This design was run with a modified .lib file in place of the original IHP SG13G2 PDK's. Gate delays, capacitances and power were changed (see the excerpt below), so these are not the results of the original IHP SG13G2. The PDK's .lef, .gds and wire RC files are unchanged.

**config.mk**
```make
export PLATFORM = ihp-sg13g2
export DESIGN_NAME = dmem_arbiter
export DESIGN_NICKNAME = d
export VERILOG_FILES = /design/src/rtl/dmem_pkg.sv /design/src/rtl/dmem_arb2.sv /design/src/rtl/dmem_arbiter.sv
export SDC_FILE = /design/constraint.sdc
export NUM_CORES = 1
export LEC_CHECK = 0
export ABC_AREA = 1
export BUFFER_PORTS_ARGS = -buffer_cell sg13g2_buf_2
export CORE_MARGIN = 25
export CORE_UTILIZATION = 40
export CTS_CLUSTER_SIZE = 7
export DETAILED_ROUTE_END_ITERATION = 12
export LIB_FILES = /design/modified/sg13g2_stdcell_typ_1p20V_25C.lib
export PLACE_DENSITY_LB_ADDON = 0.1
export SLEW_MARGIN = 20
export SYNTH_ARGS = -nofsm -noshare
export SYNTH_HDL_FRONTEND = slang
export SYNTH_SLANG_ARGS = --single-unit
```
**constraint.sdc**
```tcl
create_clock -name clk -period 0.87 [get_ports clk]
set_input_delay 0.087 -clock clk [delete_from_list [all_inputs] [get_ports clk]]
set_output_delay 0.087 -clock clk [all_outputs]
set_load 0.01 [all_outputs]
```
**src/rtl/dmem_pkg.sv**
```systemverilog
// dmem_pkg: shared constants and types for the dmem_arbiter slice.
//   DMEM_ADDR_W / DMEM_DATA_W : default word-address and data widths (32x32 RAM)
//   state_t                   : arbiter FSM encoding (IDLE, ISSUE, RESP)
//   RAM_READ / RAM_WRITE      : values of the RAM readWrite strobe
//   port_onehot()             : maps a requester id onto its one-hot pulse vector
// Optional feature macro used by this slice: DMEM_RR_ARB_EN (round-robin arbitration).
package dmem_pkg;

  localparam int DMEM_ADDR_W = 5;
  localparam int DMEM_DATA_W = 32;

  typedef enum logic [1:0] {
    IDLE  = 2'd0,
    ISSUE = 2'd1,
    RESP  = 2'd2
  } state_t;

  localparam logic RAM_READ  = 1'b1;
  localparam logic RAM_WRITE = 1'b0;

  // One-hot pulse vector {port1, port0} for a requester id.
  function automatic logic [1:0] port_onehot(input logic id);
    logic [1:0] oh;
    if (id) begin
      oh = 2'b10;
    end else begin
      oh = 2'b01;
    end
    return oh;
  endfunction

endpackage

```
**src/rtl/dmem_arb2.sv**
```systemverilog
// dmem_arb2: two-way request arbiter for dmem_arbiter.
//   req[1:0] in  : request vector {port1, port0}
//   req_any  out : at least one request is present
//   pick     out : winning port id (only meaningful while req_any)
//   clk, rst_n, update (present only with DMEM_RR_ARB_EN):
//                  pointer clock/reset and "a grant is being made" strobe
// With DMEM_RR_ARB_EN defined the winner of a tie is the port not granted last;
// the pointer resets to port 1 so port 0 wins the first tie. Without it, port 0
// always wins and no pointer state exists.
module dmem_arb2 (
  input  logic [1:0] req,
  output logic       req_any,
  output logic       pick
`ifdef DMEM_RR_ARB_EN
  ,
  input  logic       clk,
  input  logic       rst_n,
  input  logic       update
`endif
);

  assign req_any = req[0] | req[1];

`ifdef DMEM_RR_ARB_EN
  logic last_r;

  // Winner selection: a tie goes to the port that was not granted last.
  always_comb begin
    pick = 1'b0;
    if (req == 2'b11) begin
      pick = ~last_r;
    end else if (req[1]) begin
      pick = 1'b1;
    end else begin
      pick = 1'b0;
    end
  end

  // Last-grant pointer, advanced whenever the arbiter hands out a grant.
  always_ff @(posedge clk or negedge rst_n) begin
    if (!rst_n) begin
      last_r <= 1'b1;
    end else if (update) begin
      last_r <= pick;
    end else begin
      last_r <= last_r;
    end
  end
`else
  // Winner selection: fixed priority, port 0 always first.
  always_comb begin
    pick = 1'b0;
    if (req[0]) begin
      pick = 1'b0;
    end else if (req[1]) begin
      pick = 1'b1;
    end else begin
      pick = 1'b0;
    end
  end
`endif

endmodule

```
**src/rtl/dmem_arbiter.sv**
```systemverilog
// dmem_arbiter: shares a single-port synchronous data RAM between the core
// load/store unit (port 0) and the program/debug loader (port 1).
// Each access runs IDLE -> ISSUE (-> RESP for reads) -> IDLE.
// Ports:
//   clk, rst_n                 clock, async active-low reset
//   m0_*/m1_* req,we,addr,wdata requester inputs (req held until gnt)
//   m0_gnt/m1_gnt              1-cycle grant pulse (during ISSUE)
//   m0_rvalid/m1_rvalid        1-cycle read-data-valid pulse (during RESP)
//   m_rdata                    shared read data, qualified by rvalid
//   ram_dataIN/ram_address/ram_readWrite  RAM command (readWrite 1 = read)
//   ram_dataOUT                RAM registered read data
// Build option: define DMEM_RR_ARB_EN for round-robin arbitration; otherwise
// port 0 has fixed priority.
module dmem_arbiter
  import dmem_pkg::*;
#(
  parameter int ADDR_W = DMEM_ADDR_W,
  parameter int DATA_W = DMEM_DATA_W
) (
  input  logic              clk,
  input  logic              rst_n,
  input  logic              m0_req,
  input  logic              m0_we,
  input  logic [ADDR_W-1:0] m0_addr,
  input  logic [DATA_W-1:0] m0_wdata,
  input  logic              m1_req,
  input  logic              m1_we,
  input  logic [ADDR_W-1:0] m1_addr,
  input  logic [DATA_W-1:0] m1_wdata,
  output logic              m0_gnt,
  output logic              m1_gnt,
  output logic              m0_rvalid,
  output logic              m1_rvalid,
  output logic [DATA_W-1:0] m_rdata,
  output logic [DATA_W-1:0] ram_dataIN,
  output logic [ADDR_W-1:0] ram_address,
  output logic              ram_readWrite,
  input  logic [DATA_W-1:0] ram_dataOUT
);

  state_t            state_r;
  logic              id_r;
  logic              we_r;
  logic [1:0]        gnt_r;
  logic [1:0]        rvalid_r;
  logic [DATA_W-1:0] rdata_hold_r;

  logic              req_any_s;
  logic              pick_s;
  logic              sel_we_s;
  logic [ADDR_W-1:0] sel_addr_s;
  logic [DATA_W-1:0] sel_wdata_s;

`ifdef DMEM_RR_ARB_EN
  logic              arb_update_s;
  assign arb_update_s = (state_r == IDLE) && req_any_s;
`endif

  dmem_arb2 u_arb (
    .req     ({m1_req, m0_req}),
    .req_any (req_any_s),
    .pick    (pick_s)
`ifdef DMEM_RR_ARB_EN
    ,
    .clk     (clk),
    .rst_n   (rst_n),
    .update  (arb_update_s)
`endif
  );

  // Route the winning requester's command towards the request latch.
  always_comb begin
    sel_we_s    = 1'b0;
    sel_addr_s  = '0;
    sel_wdata_s = '0;
    if (pick_s) begin
      sel_we_s    = m1_we;
      sel_addr_s  = m1_addr;
      sel_wdata_s = m1_wdata;
    end else begin
      sel_we_s    = m0_we;
      sel_addr_s  = m0_addr;
      sel_wdata_s = m0_wdata;
    end
  end

  // Access sequencer: latches the winner in IDLE, drives the RAM in ISSUE,
  // returns read data in RESP. ram_readWrite is only RAM_WRITE during the
  // ISSUE cycle of a write, so the RAM never sees a stray write strobe.
  always_ff @(posedge clk or negedge rst_n) begin
    if (!rst_n) begin
      state_r       <= IDLE;
      id_r          <= 1'b0;
      we_r          <= 1'b0;
      gnt_r         <= 2'b00;
      rvalid_r      <= 2'b00;
      rdata_hold_r  <= '0;
      ram_readWrite <= RAM_READ;
      ram_address   <= '0;
      ram_dataIN    <= '0;
    end else begin
      case (state_r)
        IDLE: begin
          gnt_r         <= 2'b00;
          rvalid_r      <= 2'b00;
          ram_readWrite <= RAM_READ;
          if (req_any_s) begin
            state_r       <= ISSUE;
            id_r          <= pick_s;
            we_r          <= sel_we_s;
            ram_address   <= sel_addr_s;
            ram_dataIN    <= sel_wdata_s;
            ram_readWrite <= sel_we_s ? RAM_WRITE : RAM_READ;
            gnt_r         <= port_onehot(pick_s);
          end else begin
            state_r <= IDLE;
          end
        end
        ISSUE: begin
          gnt_r         <= 2'b00;
          ram_readWrite <= RAM_READ;
          if (we_r) begin
            state_r  <= IDLE;
            rvalid_r <= 2'b00;
          end else begin
            state_r  <= RESP;
            rvalid_r <= port_onehot(id_r);
          end
        end
        RESP: begin
          gnt_r         <= 2'b00;
          rvalid_r      <= 2'b00;
          ram_readWrite <= RAM_READ;
          rdata_hold_r  <= ram_dataOUT;
          state_r       <= IDLE;
        end
        default: begin
          gnt_r         <= 2'b00;
          rvalid_r      <= 2'b00;
          ram_readWrite <= RAM_READ;
          state_r       <= IDLE;
        end
      endcase
    end
  end

  assign m0_gnt    = gnt_r[0];
  assign m1_gnt    = gnt_r[1];
  assign m0_rvalid = rvalid_r[0];
  assign m1_rvalid = rvalid_r[1];

  // The RAM's own output register provides the RESP-cycle data, so read
  // data passes straight through while rvalid is high and is held from
  // a register afterwards; this keeps rvalid two cycles after the request.
  assign m_rdata = (state_r == RESP) ? ram_dataOUT : rdata_hold_r;

endmodule
```
**ihp-sg13g2_excerpts/config.mk**
```make
# From ihp-sg13g2/config.mk (excerpt)
# A value set with ?= is a default, which the design's own settings replace.
export DONT_USE_CELLS += \
sg13g2_lgcp_1 \
sg13g2_sighold \
sg13g2_slgcp_1 \
sg13g2_dfrbp_2
export IO_PLACER_V ?= Metal2
export IO_PLACER_H ?= Metal3
export CORE_MARGIN ?= 17.5
export PLACE_DENSITY ?= 0.65
export MIN_ROUTING_LAYER    ?= Metal2
export MAX_ROUTING_LAYER    ?= Metal5
```
**ihp-sg13g2_excerpts/tech.lef**
```lef
# From ihp-sg13g2/lef/sg13g2_tech.lef (excerpt)
LAYER Metal1
  TYPE ROUTING ;
  DIRECTION HORIZONTAL ;
  PITCH 0.42 ;
  WIDTH 0.16 ;
END Metal1
LAYER Metal2
  TYPE ROUTING ;
  DIRECTION VERTICAL ;
  PITCH 0.48 ;
  WIDTH 0.20 ;
END Metal2
LAYER Metal3
  TYPE ROUTING ;
  DIRECTION HORIZONTAL ;
  PITCH 0.42 ;
  WIDTH 0.20 ;
END Metal3
LAYER Metal4
  TYPE ROUTING ;
  DIRECTION VERTICAL ;
  PITCH 0.48 ;
  WIDTH 0.20 ;
END Metal4
LAYER Metal5
  TYPE ROUTING ;
  DIRECTION HORIZONTAL ;
  PITCH 0.42 ;
  WIDTH 0.20 ;
END Metal5
# From ihp-sg13g2/lef/sg13g2_stdcell.lef (excerpt)
SITE CoreSite
  CLASS CORE ;
  SIZE 0.48 BY 3.78 ;
END CoreSite
```
**ihp-sg13g2_excerpts/setRC.tcl**
```tcl
# From ihp-sg13g2/setRC.tcl (excerpt)
# kohm/um and pF/um, for estimates until the routed wires are extracted.
set_layer_rc -layer Metal2 -resistance 2.53519E-03 -capacitance 1.69121E-04
set_layer_rc -layer Metal3 -resistance 1.54329E-03 -capacitance 1.82832E-04
set_layer_rc -layer Metal4 -resistance 6.31424E-04 -capacitance 1.66454E-04
set_layer_rc -layer Metal5 -resistance 6.84051E-04 -capacitance 8.57431E-05
set_wire_rc -signal -resistance 2.07259E-03 -capacitance 1.73072E-04
set_wire_rc -clock -resistance 2.48603E-03 -capacitance 1.44812E-04
```
**ihp-sg13g2_excerpts/modified/cells.lib**
```liberty
/* modified .lib: these are not the original PDK's values */
/* An excerpt, not the whole library; the values are the modified ones that the flow read. Cells:
   for some kinds of gate, the type with the most total area after synthesis (run 1). Some cells of
   the worst setup path after synthesis (run 1) are included. Some of that path's arcs have their
   delay table, with only the index points near the path's slews and loads. The other tables are
   samples, cut to their first index points. Everything else is left out. */
/* /design/modified/sg13g2_stdcell_typ_1p20V_25C.lib (modified) */
library (sg13g2_stdcell_typ_1p20V_25C) {
  delay_model : table_lookup;
  capacitive_load_unit (1,pf);
  leakage_power_unit : "1pW";
  time_unit : "1ns";
  voltage_unit : "1V";
  input_threshold_pct_fall : 50;
  input_threshold_pct_rise : 50;
  nom_voltage : 1.2;
  output_threshold_pct_fall : 50;
  output_threshold_pct_rise : 50;
  slew_lower_threshold_pct_fall : 20;
  slew_lower_threshold_pct_rise : 20;
  slew_upper_threshold_pct_fall : 80;
  slew_upper_threshold_pct_rise : 80;
  power_lut_template (POWER_7x7ds1) {
    variable_1 : input_transition_time;
    variable_2 : total_output_net_capacitance;
  }
  lu_table_template (TIMING_DELAY_7x7ds1) {
    variable_1 : input_net_transition;
    variable_2 : total_output_net_capacitance;
  }
  power_lut_template (passive_POWER_7x1ds1) {
    variable_1 : input_transition_time;
  }
  cell (sg13g2_a21oi_1) {
    area : 9.072;
    cell_leakage_power : 41.2117;
    pin (Y) {
      direction : "output";
      function : "!((A1*A2)+B1)";
      max_capacitance : 0.3;
      timing () {
        related_pin : "A1";
        timing_sense : negative_unate;
        timing_type : combinational;
        cell_rise (TIMING_DELAY_7x7ds1) {
          index_1 ("0.0186, 0.0966, 0.174");
          index_2 ("0.001, 0.0234, 0.039");
          values ( \
            "0.0591069, 0.225166, 0.338607", \
            "0.0915362, 0.266064, 0.38004", \
            "0.109288, 0.30045, 0.415876" \
          );
        }
      }
    }
    pin (A1) {
      direction : "input";
      capacitance : 0.00262211;
    }
    pin (A2) {
      direction : "input";
      capacitance : 0.00265306;
    }
    pin (B1) {
      direction : "input";
      capacitance : 0.00250411;
    }
  }
  cell (sg13g2_buf_2) {
    area : 9.072;
    cell_leakage_power : 83.5107;
    pin (X) {
      direction : "output";
      function : "A";
      max_capacitance : 0.6;
      timing () {
        related_pin : "A";
        timing_sense : positive_unate;
        timing_type : combinational;
        cell_fall (TIMING_DELAY_7x7ds1) {
          index_1 ("0.0186, 0.0966");
          index_2 ("0.001, 0.0468");
          values ( \
            "0.0579953, 0.11644", \
            "0.0924623, 0.152142" \
          );
        }
      }
    }
    pin (A) {
      direction : "input";
      capacitance : 0.00217399;
    }
  }
  cell (sg13g2_dfrbpq_1) {
    area : 48.9888;
    cell_leakage_power : 204.206;
    pin (Q) {
      direction : "output";
      function : "IQ";
      max_capacitance : 0.3;
      timing () {
        related_pin : "CLK";
        timing_sense : non_unate;
        timing_type : rising_edge;
        cell_fall (TIMING_DELAY_7x7ds1) {
          index_1 ("0.0186, 0.0966");
          index_2 ("0.001, 0.0234");
          values ( \
            "0.157371, 0.2133", \
            "0.195732, 0.25179" \
          );
        }
      }
    }
    pin (CLK) {
      direction : "input";
      capacitance : 0.00196647;
      internal_power () {
        rise_power (passive_POWER_7x1ds1) {
          index_1 ("0.0186, 0.0966");
          values ( \
            "0.012041, 0.0116199" \
          );
        }
      }
    }
    pin (D) {
      direction : "input";
      capacitance : 0.00100793;
    }
    pin (RESET_B) {
      direction : "input";
      capacitance : 0.00361153;
    }
    ff (IQ,IQN) {
      clear : "RESET_B'";
      clocked_on : "CLK";
      next_state : "D";
    }
  }
  cell (sg13g2_inv_1) {
    area : 5.4432;
    cell_leakage_power : 29.6115;
    pin (Y) {
      direction : "output";
      function : "!(A)";
      max_capacitance : 0.3;
      timing () {
        related_pin : "A";
        timing_sense : negative_unate;
        timing_type : combinational;
        cell_rise (TIMING_DELAY_7x7ds1) {
          index_1 ("0.0186, 0.0966, 0.174");
          index_2 ("0.001, 0.0234");
          values ( \
            "0.0201534, 0.083199", \
            "0.0390367, 0.124831", \
            "0.0484701, 0.157809" \
          );
        }
      }
    }
    pin (A) {
      direction : "input";
      capacitance : 0.00189252;
    }
  }
  cell (sg13g2_nand2_1) {
    area : 7.2576;
    cell_leakage_power : 33.3107;
    pin (Y) {
      direction : "output";
      function : "!(A*B)";
      max_capacitance : 0.3;
      internal_power () {
        related_pin : "B";
        rise_power (POWER_7x7ds1) {
          index_1 ("0.0186, 0.0966");
          index_2 ("0.001, 0.0234");
          values ( \
            "0.00166879, 0.00179501", \
            "0.00153828, 0.00167855" \
          );
        }
      }
    }
    pin (A) {
      direction : "input";
      capacitance : 0.00219331;
    }
    pin (B) {
      direction : "input";
      capacitance : 0.00226337;
    }
  }
  cell (sg13g2_nand2b_1) {
    area : 9.072;
    pin (Y) {
      direction : "output";
      function : "!(!A_N*B)";
      max_capacitance : 0.3;
      timing () {
        related_pin : "A_N";
        timing_sense : positive_unate;
        timing_type : combinational;
        cell_fall (TIMING_DELAY_7x7ds1) {
          index_1 ("0.0186, 0.0966, 0.174");
          index_2 ("0.001, 0.0234");
          values ( \
            "0.0664093, 0.168207", \
            "0.10055, 0.202976", \
            "0.12173, 0.224472" \
          );
        }
      }
    }
    pin (A_N) {
      direction : "input";
      capacitance : 0.00170406;
    }
    pin (B) {
      direction : "input";
      capacitance : 0.00229928;
    }
  }
  cell (sg13g2_nor2_1) {
    area : 7.2576;
    cell_leakage_power : 44.7787;
    pin (Y) {
      direction : "output";
      function : "!(A+B)";
      max_capacitance : 0.3;
      timing () {
        related_pin : "A";
        timing_sense : negative_unate;
        timing_type : combinational;
        cell_rise (TIMING_DELAY_7x7ds1) {
          index_1 ("0.0186, 0.0966, 0.174");
          index_2 ("0.001, 0.0234, 0.039");
          values ( \
            "0.0633413, 0.261105, 0.396671", \
            "0.099072, 0.3081, 0.444123", \
            "0.118487, 0.349106, 0.486863" \
          );
        }
      }
    }
    pin (A) {
      direction : "input";
      capacitance : 0.00206766;
    }
    pin (B) {
      direction : "input";
      capacitance : 0.00198496;
    }
  }
  cell (sg13g2_o21ai_1) {
    area : 9.072;
    cell_leakage_power : 56.988;
    pin (Y) {
      direction : "output";
      function : "!((A1+A2)*B1)";
      max_capacitance : 0.3;
      timing () {
        related_pin : "A2";
        timing_sense : negative_unate;
        timing_type : combinational;
        cell_rise (TIMING_DELAY_7x7ds1) {
          index_1 ("0.0186, 0.0966");
          index_2 ("0.001, 0.0234, 0.039");
          values ( \
            "0.0918196, 0.339691, 0.508266", \
            "0.137999, 0.395627, 0.564754" \
          );
        }
      }
      internal_power () {
        related_pin : "B1";
        rise_power (POWER_7x7ds1) {
          index_1 ("0.0186, 0.0966, 0.174");
          index_2 ("0.001, 0.0234");
          values ( \
            "0.00271004, 0.00353186", \
            "0.00246462, 0.00315416", \
            "0.00270189, 0.00292268" \
          );
        }
      }
    }
    pin (A1) {
      direction : "input";
      capacitance : 0.00222522;
    }
    pin (A2) {
      direction : "input";
      capacitance : 0.0022048;
    }
    pin (B1) {
      direction : "input";
      capacitance : 0.00211836;
    }
  }
}
```
(results with the modified .lib)
==> After elaboration in Yosys (flattened, before gate mapping) <==
Cells that the tools add are included.
{ "totals": {"regBits": 78, "input_bits": 112, "out_inout_bits": 74, "elab_cells": 32} }
{ "op_classes": {"n_eq_ne": 2, "muxes": 18, "n_bitwise": 1, "n_reduce_logical": 2} }
{ "op_table": {"columns": ["op", "count"], "rows": [
  ["32-bit two-way mux", 2],
  ["2-bit two-way mux", 7],
  ["1-bit two-way mux", 7],
  ["5-bit two-way mux", 1],
  ["2-bit one-hot mux with 2 select lines", 1],
  ["2-bit by 1-bit equality test with 1-bit output, second input constant", 1],
  ["2-bit equality test, second input constant", 1],
  ["2-bit zero test", 1],
  ["2-bit AND reduction", 1],
  ["1-bit bitwise OR", 1]
]} }

==> Longest topological paths before layout <==
Gate-level depths: netlist (run 1).
{ "depth": {"word_depth": 6, "depth_mapped": 9} }

==> Cells and area by module <==
Synthesis (run 1) repeated with hierarchy kept, for this count alone.
{ "hier_totals": {"hier_cells": 451, "hier_area_um2": 6749.6} }
{ "by_module_without_submodules": {"columns": ["mod", "instances", "cells_each", "area_each_um2", "seq_area_each_um2"], "rows": [
  ["dmem_arbiter", 1, 446, 6706.0, 3821.1],
  ["dmem_arb2", 1, 5, 43.5, 0.0]
]} }

==> Worst setup path after synthesis (run 1) <==
No wires, ideal clock.
{ "synth_timing": {"kind": "register to register", "from": "reg state_r[0]", "to": "reg rdata_hold_r[20]", "setup_time_ns": 0.187, "arrival_ns": 0.647, "t_required_ns": 0.683, "setup_slack_ns": 0.036, "stages_incl_launch_ff": 5, "path_buffers": 2, "period_less_slack_ns": 0.834, "path_cell_list": "dfrbpq_1 nand2b_1 buf_2 buf_2 o21ai_1"} }
{ "synth_between": {"elab_chain_len": 2} }
{ "synth_lines": {"columns": ["element", "line", "source"], "rows": [
  ["start, declared", "dmem_arbiter.sv:41", "state_t state_r;"],
  ["start signal, assigned", "dmem_arbiter.sv:92", "state_r <= IDLE;"],
  ["start signal, assigned", "dmem_arbiter.sv:108", "state_r <= ISSUE;"],
  ["start signal, assigned", "dmem_arbiter.sv:116", "state_r <= IDLE;"],
  ["2-bit equality test", null, null],
  ["32-bit two-way mux", null, null],
  ["net m_rdata[20]", "dmem_arbiter.sv:34", "output logic [DATA_W-1:0] m_rdata,"],
  ["end signal, assigned", "dmem_arbiter.sv:134", "rdata_hold_r <= ram_dataOUT;"],
  ["end, declared", "dmem_arbiter.sv:46", "logic [DATA_W-1:0] rdata_hold_r;"]
]} }
The timed path passes the listed nets, and every way through them passes these cells.
A chain may end at the register's enable or synchronous reset.

==> Worst setup path in the final report (run 1) <==
{ "layout_timing": {"from": "reg state_r[0]", "to": "out m_rdata[22]"} }
{ "layout_between": {"elab_chain_len": 2} }
{ "layout_lines": {"columns": ["element", "line", "source"], "rows": [
  ["2-bit equality test", "dmem_arbiter.sv:155", "assign m_rdata = (state_r == RESP) ? ram_dataOUT : rdata_hold_r;"],
  ["32-bit two-way mux", null, null],
  ["end, declared", "dmem_arbiter.sv:34", null]
]} }
Every way passes these cells.

==> Use of the excerpt's cells after synthesis (run 1) <==
{ "synth_cells_by_type": {"columns": ["cell", "count", "total_area_um2"], "rows": [
  ["dfrbpq_1", 78, 3821.1],
  ["nand2_1", 226, 1640.2],
  ["o21ai_1", 32, 290.3],
  ["inv_1", 42, 228.6],
  ["buf_2", 13, 117.9],
  ["nor2_1", 2, 14.5],
  ["a21oi_1", 1, 9.1],
  ["nand2b_1", 1, 9.1],
  ["other types (7)", 58, 564.3],
  ["all cells", 453, 6695.1]
]} }

==> Cell delays on the worst setup path before layout (run 1) <==
No wires, ideal clock.
{ "synth_path_start": {"kind": "register to register", "launch_clk_at_ns": 0.0000} }
{ "synth_arcs": {"columns": ["cell", "arc", "edges", "input_slew_ns", "output_load_pF", "arc_delay_ns"], "rows": [
  ["dfrbpq_1", "CLK to Q", "rise to fall", 0.0000, 0.0078, 0.1653],
  ["nand2b_1", "A_N to Y", "fall to fall", 0.0348, 0.0021, 0.0787],
  ["buf_2", "A to X", "fall to fall", 0.0325, 0.0209, 0.0896],
  ["buf_2", "A to X", "fall to fall", 0.0426, 0.0215, 0.0949],
  ["o21ai_1", "A2 to Y", "fall to rise", 0.0436, 0.0110, 0.2187]
]} }
{ "synth_path_end": {"arrival_ns": 0.6471, "t_required_ns": 0.6828, "setup_slack_ns": 0.0357} }

(results with the modified .lib)
==> impl_metrics.ini, run 1 <==
[synth]
syn-cell-area_mm2 = 0.00670
yosysWarnings = 1
synth.distinct_cells = 15
ys_seq_area_frac = 0.571
syn-num-nets = 565
syn_inst = 453
yosys-top-cells-count = nand2_1, dfrbpq_1, inv_1
synth_flop_cell = dfrbpq_1
synth_area_leaders = dfrbpq_1, nand2_1, nand3_1
synth_area_leader_cell = dfrbpq_1
synth_seq_cells = 78
yosysMostFrequentCell = nand2_1
syn_area_per_cell_um2 = 14.8
synth_top_area_share = 0.571

[sta]
drv_fanout = 1
finalWorstSetupSlack_ns = -0.297
finalHoldViolations = 0
period_share = 1.34
skew_ns = 0.00218
slew_violations = 0
hold_ws_ns = 0.0304
layout_min_cycle_time_ns = 1.17
setup_viol = 41
timing.fmax_ghz = 0.857
slew_headroom = 0.923
worstMarginPinSlew_ns = 0.194
rsz0062_at_grt = true

[run_status]
status = complete, but fails checks
violations = fanout limit, setup timing

[critical_path]
worst_path_max_delay_cell = dfrbpq_1
criticalPathCategory = register to output pin
critPathMaxStageDelay_ns = 0.17
required_ns = 0.78
end_kind = output pin
start_kind = register
cp_max_fo = 8
cp_common_cell = buf_8
arrival_ns = 1.08
path_cells = nand2b_2 -> buf_8 -> buf_8 -> o21ai_1 -> buf_2 -> buf_8

[floorplan]
coreArea_mm2 = 0.0160
nWellTaps = 0
die_area_mm2 = 0.0322
die_x_um = 179
rows = 33
io_pins = 186
start_util = 0.417
fp.dieH_um = 179

[placed_design]
place_congestion = 0.574
placed_area_mm2 = 0.00866
port_buffers = 185
dp_hpwl_um = 14600

[clocking]
clkLatencyLatePin_ns = 0.28
root_buffer = buf_4
htreeDepth = 4
cts_tree = done
clkTransAtPathRegs_ns = 0.03
numCtsBuffers = 17
cts_buffer_depth = 2
clock-sinks = 78

[global_routing]
grt_pass1_wl_um = 26400
grt_antenna_before_repair = 0
grt_usage = 0.0753
grt_pass1_vias = 3867
grt_overflow = 0
grt_max_degree = 17

[routing]
wl_per_cell_um = 24.6
ant_nets = 0
routed-via-count = 3671
wl_um = 18100
drt-initial-drc-count = 179
via_per_inst = 4.99
dr.pass1.iters = 4
remaining_drc_errors = 0

[final_layout]
nFillCells = 896
syn_to_final_growth_pct = 44.8
nets = 848
final_cell_area_mm2 = 0.00969
num_antenna_cells = 0
final_core_util = 0.604
drive_above_1_share = 0.346

[min_path]
hp-class = primary input to register

[power_and_ir_drop]
cellPowerDensity_mw_per_mm2 = 1850
p_leak_nw = 259
peakVddDrop_uv = 33800
p_total_mw = 17.9

[job]
maxCapViolations = 0
==> cell families after synthesis <==
logic type | Yosys count | share of synthesized area
buffers and inverters | 71 | 0.0783
flip-flops | 78 | 0.571
AO/OA/AOI/OAI | 33 | 0.0447
AND/OR/NAND/NOR | 271 | 0.306
==> where the power goes <==
part           internal (mW)  switching (mW)  total, mW
logic                   4.19            2.58       6.76
registers               7.85           0.348       8.20
clock network           2.20           0.768       2.97
==> sequential cells by signal (all words and copies together), names as in the netlist <==
signal	cells
rdata_hold_r	32
gnt_r	2
ram_address	5
ram_readWrite	1
ram_dataIN	32
state_r	2
we_r	1
id_r	1
rvalid_r	2
==> critical path, delay by kind of cell (launching register included) <==
kind,cells,cell delay [ns]
AOI/OAI and AO/OA,1,0.13
buffers and inverters,4,0.36
DFF,1,0.17
and+or+nand+nor,1,0.13
==> path summary, 6_finish.rpt <==
check                                     startpoint                         end  slack [ns]  cells past startpoint
worst min-delay path                 ram_dataOUT[16]  rdata_hold_r[16]$_DFF_PN0_        0.03                      3
worst min register to register      id_r$_DFFE_PN0P_       rvalid_r[1]$_DFF_PN0_        0.29                      2
min in group asynchronous                      rst_n  ram_address[3]$_DFFE_PN0P_        0.16                      2
worst max register to register  state_r[0]$_DFF_PN0_  rdata_hold_r[18]$_DFF_PN0_       -0.22                      9
max in group asynchronous                      rst_n   ram_dataIN[8]$_DFFE_PN0P_        0.50                      3
worst max-delay path            state_r[0]$_DFF_PN0_                 m_rdata[22]       -0.30                      6
==> cell type report <==
cell class,instances,area (µm²),area share
sequential,78,3820,0.394
timing repair buffer,292,2830,0.292
multi-input combinational,304,2390,0.246
clock buffer,19,410,0.0423
inverter,43,247,0.0255
==> cells in the final DEF, fill, tap and decap left out <==
master	count
nand2b_2	1
nand2_1	218
buf_2	202
a21oi_1	1
nand2_2	10
nor2_2	2
inv_8	1
dlygate4sd3_1	2
nor2_1	1
buf_16	1
buf_4	7
buf_8	31
inv_1	42
nand3_1	39
buf_1	68
o21ai_1	32
dfrbpq_1	78
==> metal layers <==
metal | wire length, µm | up-vias | global-route usage | share of wire
Metal1 | - | 2013 | - | -
Metal2 | 9930 | 1608 | 0.189 | 0.55
Metal3 | 7840 | 50 | 0.119 | 0.43
Metal4 | 336 | 0 | 0.00128 | 0.019
Metal5 | 0 | - | 0 | 0
==> through the flow <==
stage | worst slack (ns) | setup TNS [ns] | cells
final | -0.297 | -8.61 | 736
after global routing | -0.406 | -15.37 | 736
after CTS | -0.297 | -9.68 | 745
after detailed placement | -0.0994 | -2.24 | 686
after global placement | -0.0642 | -1.50 | 686
after floorplan | 0.0357 | 0 | 453
==> what timing repair did <==
item,4_1_cts,5_1_grt
endpoints found under the setup margin,78,97
pin swaps,19,24
setup buffers,41,11
endpoints found under the hold margin,2,1
hold buffers,1,1
gates resized for setup,17,47
Power figures use the tool's default switching activity.
==> inputs of run 2 (changes only) <==
--- a/config.mk
+++ b/config.mk
@@ -7,7 +7,6 @@
 export LEC_CHECK = 0
 export ABC_AREA = 1
 export BUFFER_PORTS_ARGS = -buffer_cell sg13g2_buf_2
-export CORE_MARGIN = 25
 export CORE_UTILIZATION = 40
 export CTS_CLUSTER_SIZE = 7
 export DETAILED_ROUTE_END_ITERATION = 12
(results with the modified .lib)
==> run 2 against run 1 <==
Compared with the run above: the run still ends with fanout limit, setup timing unresolved; largest cell class unchanged; sequential power is essentially flat; flip-flop and latch count is the same; sequential share of layout area shrank 2.2 points; clock power is essentially flat.
==> impl_metrics.ini, run 2 (synthesis results as in run 1) <==
[critical_path]
path_cells = nand2b_2 -> buf_8 -> buf_16 -> buf_1 -> o21ai_1 -> buf_2
cp_num_buf_inv = 4
cp_max_fo = 7
worst_path_max_delay_cell = dfrbpq_2
crit_family = buffers and inverters
criticalPathCategory = register to output pin
arrival_ns = 1.12
critPathMaxStageDelay_ns = 0.19
start_kind = register
end_kind = output pin
required_ns = 0.78

[clocking]
numCtsBuffers = 17
root_buffer = buf_4
cts_buffer_depth = 2
clkTransAtPathRegs_ns = 0.03
htreeDepth = 4
clock-sinks = 78
cts_tree = done
clkLatencyLatePin_ns = 0.29

[final_layout]
drive_above_1_share = 0.429
layout_commonest_cell = buf_2
final_core_util = 0.641
layout.cells.non_filler = 748
syn_to_final_growth_pct = 53.7
nets = 860
reg.largest.list = ram_dataIN x32, rdata_hold_r x32, ram_address x5
final_cell_mix = buf_2, nand2_1, buf_1, dfrbpq_1, nand2_2
num_antenna_cells = 0

[sta]
finalHoldViolations = 0
rsz0062_at_grt = true
period_share = 1.39
worstMarginPinSlew_ns = 0.212
timing.fmax_ghz = 0.828
finalWorstSetupSlack_ns = -0.337
slew_violations = 0
slew_headroom = 0.916
layout_min_cycle_time_ns = 1.21
setup_viol = 85
hold_ws_ns = 0.0158
drv_fanout = 1
skew_ns = 0.00222

[global_routing]
grt_antenna_before_repair = 0
grt_usage = 0.0839
grt_overflow = 0
grt_pass1_vias = 4061
grt_pass1_wl_um = 25600
grt_max_degree = 17

[routing]
dr.pass1.iters = 4
ant_nets = 0
wl_per_cell_um = 22.7
wl_um = 16900
drt-initial-drc-count = 102
via_per_inst = 4.89
remaining_drc_errors = 0
routed-via-count = 3661

[placed_design]
dp_hpwl_um = 13100
place_inst = 683
place_congestion = 0.546
port_buffers = 185

[floorplan]
rows = 33
fp.dieH_um = 164
nWellTaps = 0
start_util = 0.417
io_pins = 186
coreArea_mm2 = 0.0160
die_area_mm2 = 0.0270
die_x_um = 164

[run_status]
status = complete, but fails checks
violations = fanout limit, setup timing

[min_path]
hp-class = primary input to register

[power_and_ir_drop]
cellPowerDensity_mw_per_mm2 = 1890
p_leak_nw = 247
peakVddDrop_uv = 27600

[job]
maxCapViolations = 0
[run 2: cell types whose count changed in the layout (fill, tap and decap cells not counted), sizes merged]
cell	change
buf	+13
dlygate4sd3	-1
[run 2: per-layer routing]
layer | share of wire | wire length [µm] | global-route usage
Metal5 | 0 | 0 | 0
Metal4 | 0.0085 | 144 | 0
Metal3 | 0.44 | 7480 | 0.137
Metal2 | 0.55 | 9320 | 0.205
[run 2: power breakdown]
part	switching [mW]	internal (mW)	total, mW
Sequential	0.372	7.86	8.23
Clock	0.781	2.20	2.98
Combinational	2.79	5.40	8.19
[run 2: area by class of cell]
cell class / count / area (µm²)
flip-flops and latches: 78 / 3820
multi-input cells: 304 / 2610
clock buffers: 19 / 410
inverters: 43 / 240
fillers: 831 / 5760
repair buffers: 304 / 3200
[run 2: worst paths after layout]
kind / start / endpoint / slack [ns] / depth (start not counted)
max in group asynchronous: rst_n / ram_dataIN[12]$_DFFE_PN0P_ / 0.47 / 3
max: state_r[0]$_DFF_PN0_ / m_rdata[20] / -0.34 / 6
min reg2reg: id_r$_DFFE_PN0P_ / rvalid_r[1]$_DFF_PN0_ / 0.28 / 2
min: ram_dataOUT[10] / rdata_hold_r[10]$_DFF_PN0_ / 0.02 / 3
min in group asynchronous: rst_n / ram_dataIN[29]$_DFFE_PN0P_ / 0.03 / 1
max reg2reg: state_r[0]$_DFF_PN0_ / rdata_hold_r[0]$_DFF_PN0_ / -0.33 / 10
[run 2: metrics by stage]
stage / total power [mW] / instance area [µm²] / setup WS (ns) / setup TNS, ns
after floorplan: 10.3 / 6700 / 0.0357 / 0
after global placement: 13.2 / 8660 / -0.0312 / -0.236
after detailed placement: 13.3 / 8660 / -0.0646 / -0.980
after CTS: 17.1 / 9420 / -0.326 / -10.78
after global routing: 20.4 / 10300 / -0.421 / -18.52
final: 19.4 / 10300 / -0.337 / -12.03
[run 2: repair_timing]
| action | 4_1_cts | 5_1_grt |
|---|---|---|
| hold buffers | 1 | 0 |
| setup buffers | 34 | 20 |
| hold endpoints to repair | 1 | 0 |
| pin swaps | 19 | 22 |
| endpoints found under the setup margin | 51 | 102 |
| gates resized for setup | 15 | 118 |
[run 2: worst register-to-register path, delay by kind of cell, from the launching register on]
family          cells  stage delay [ns]
buf+inv             8             0.59
compound gates      1             0.18
simple gates        1             0.12
flops               1             0.19
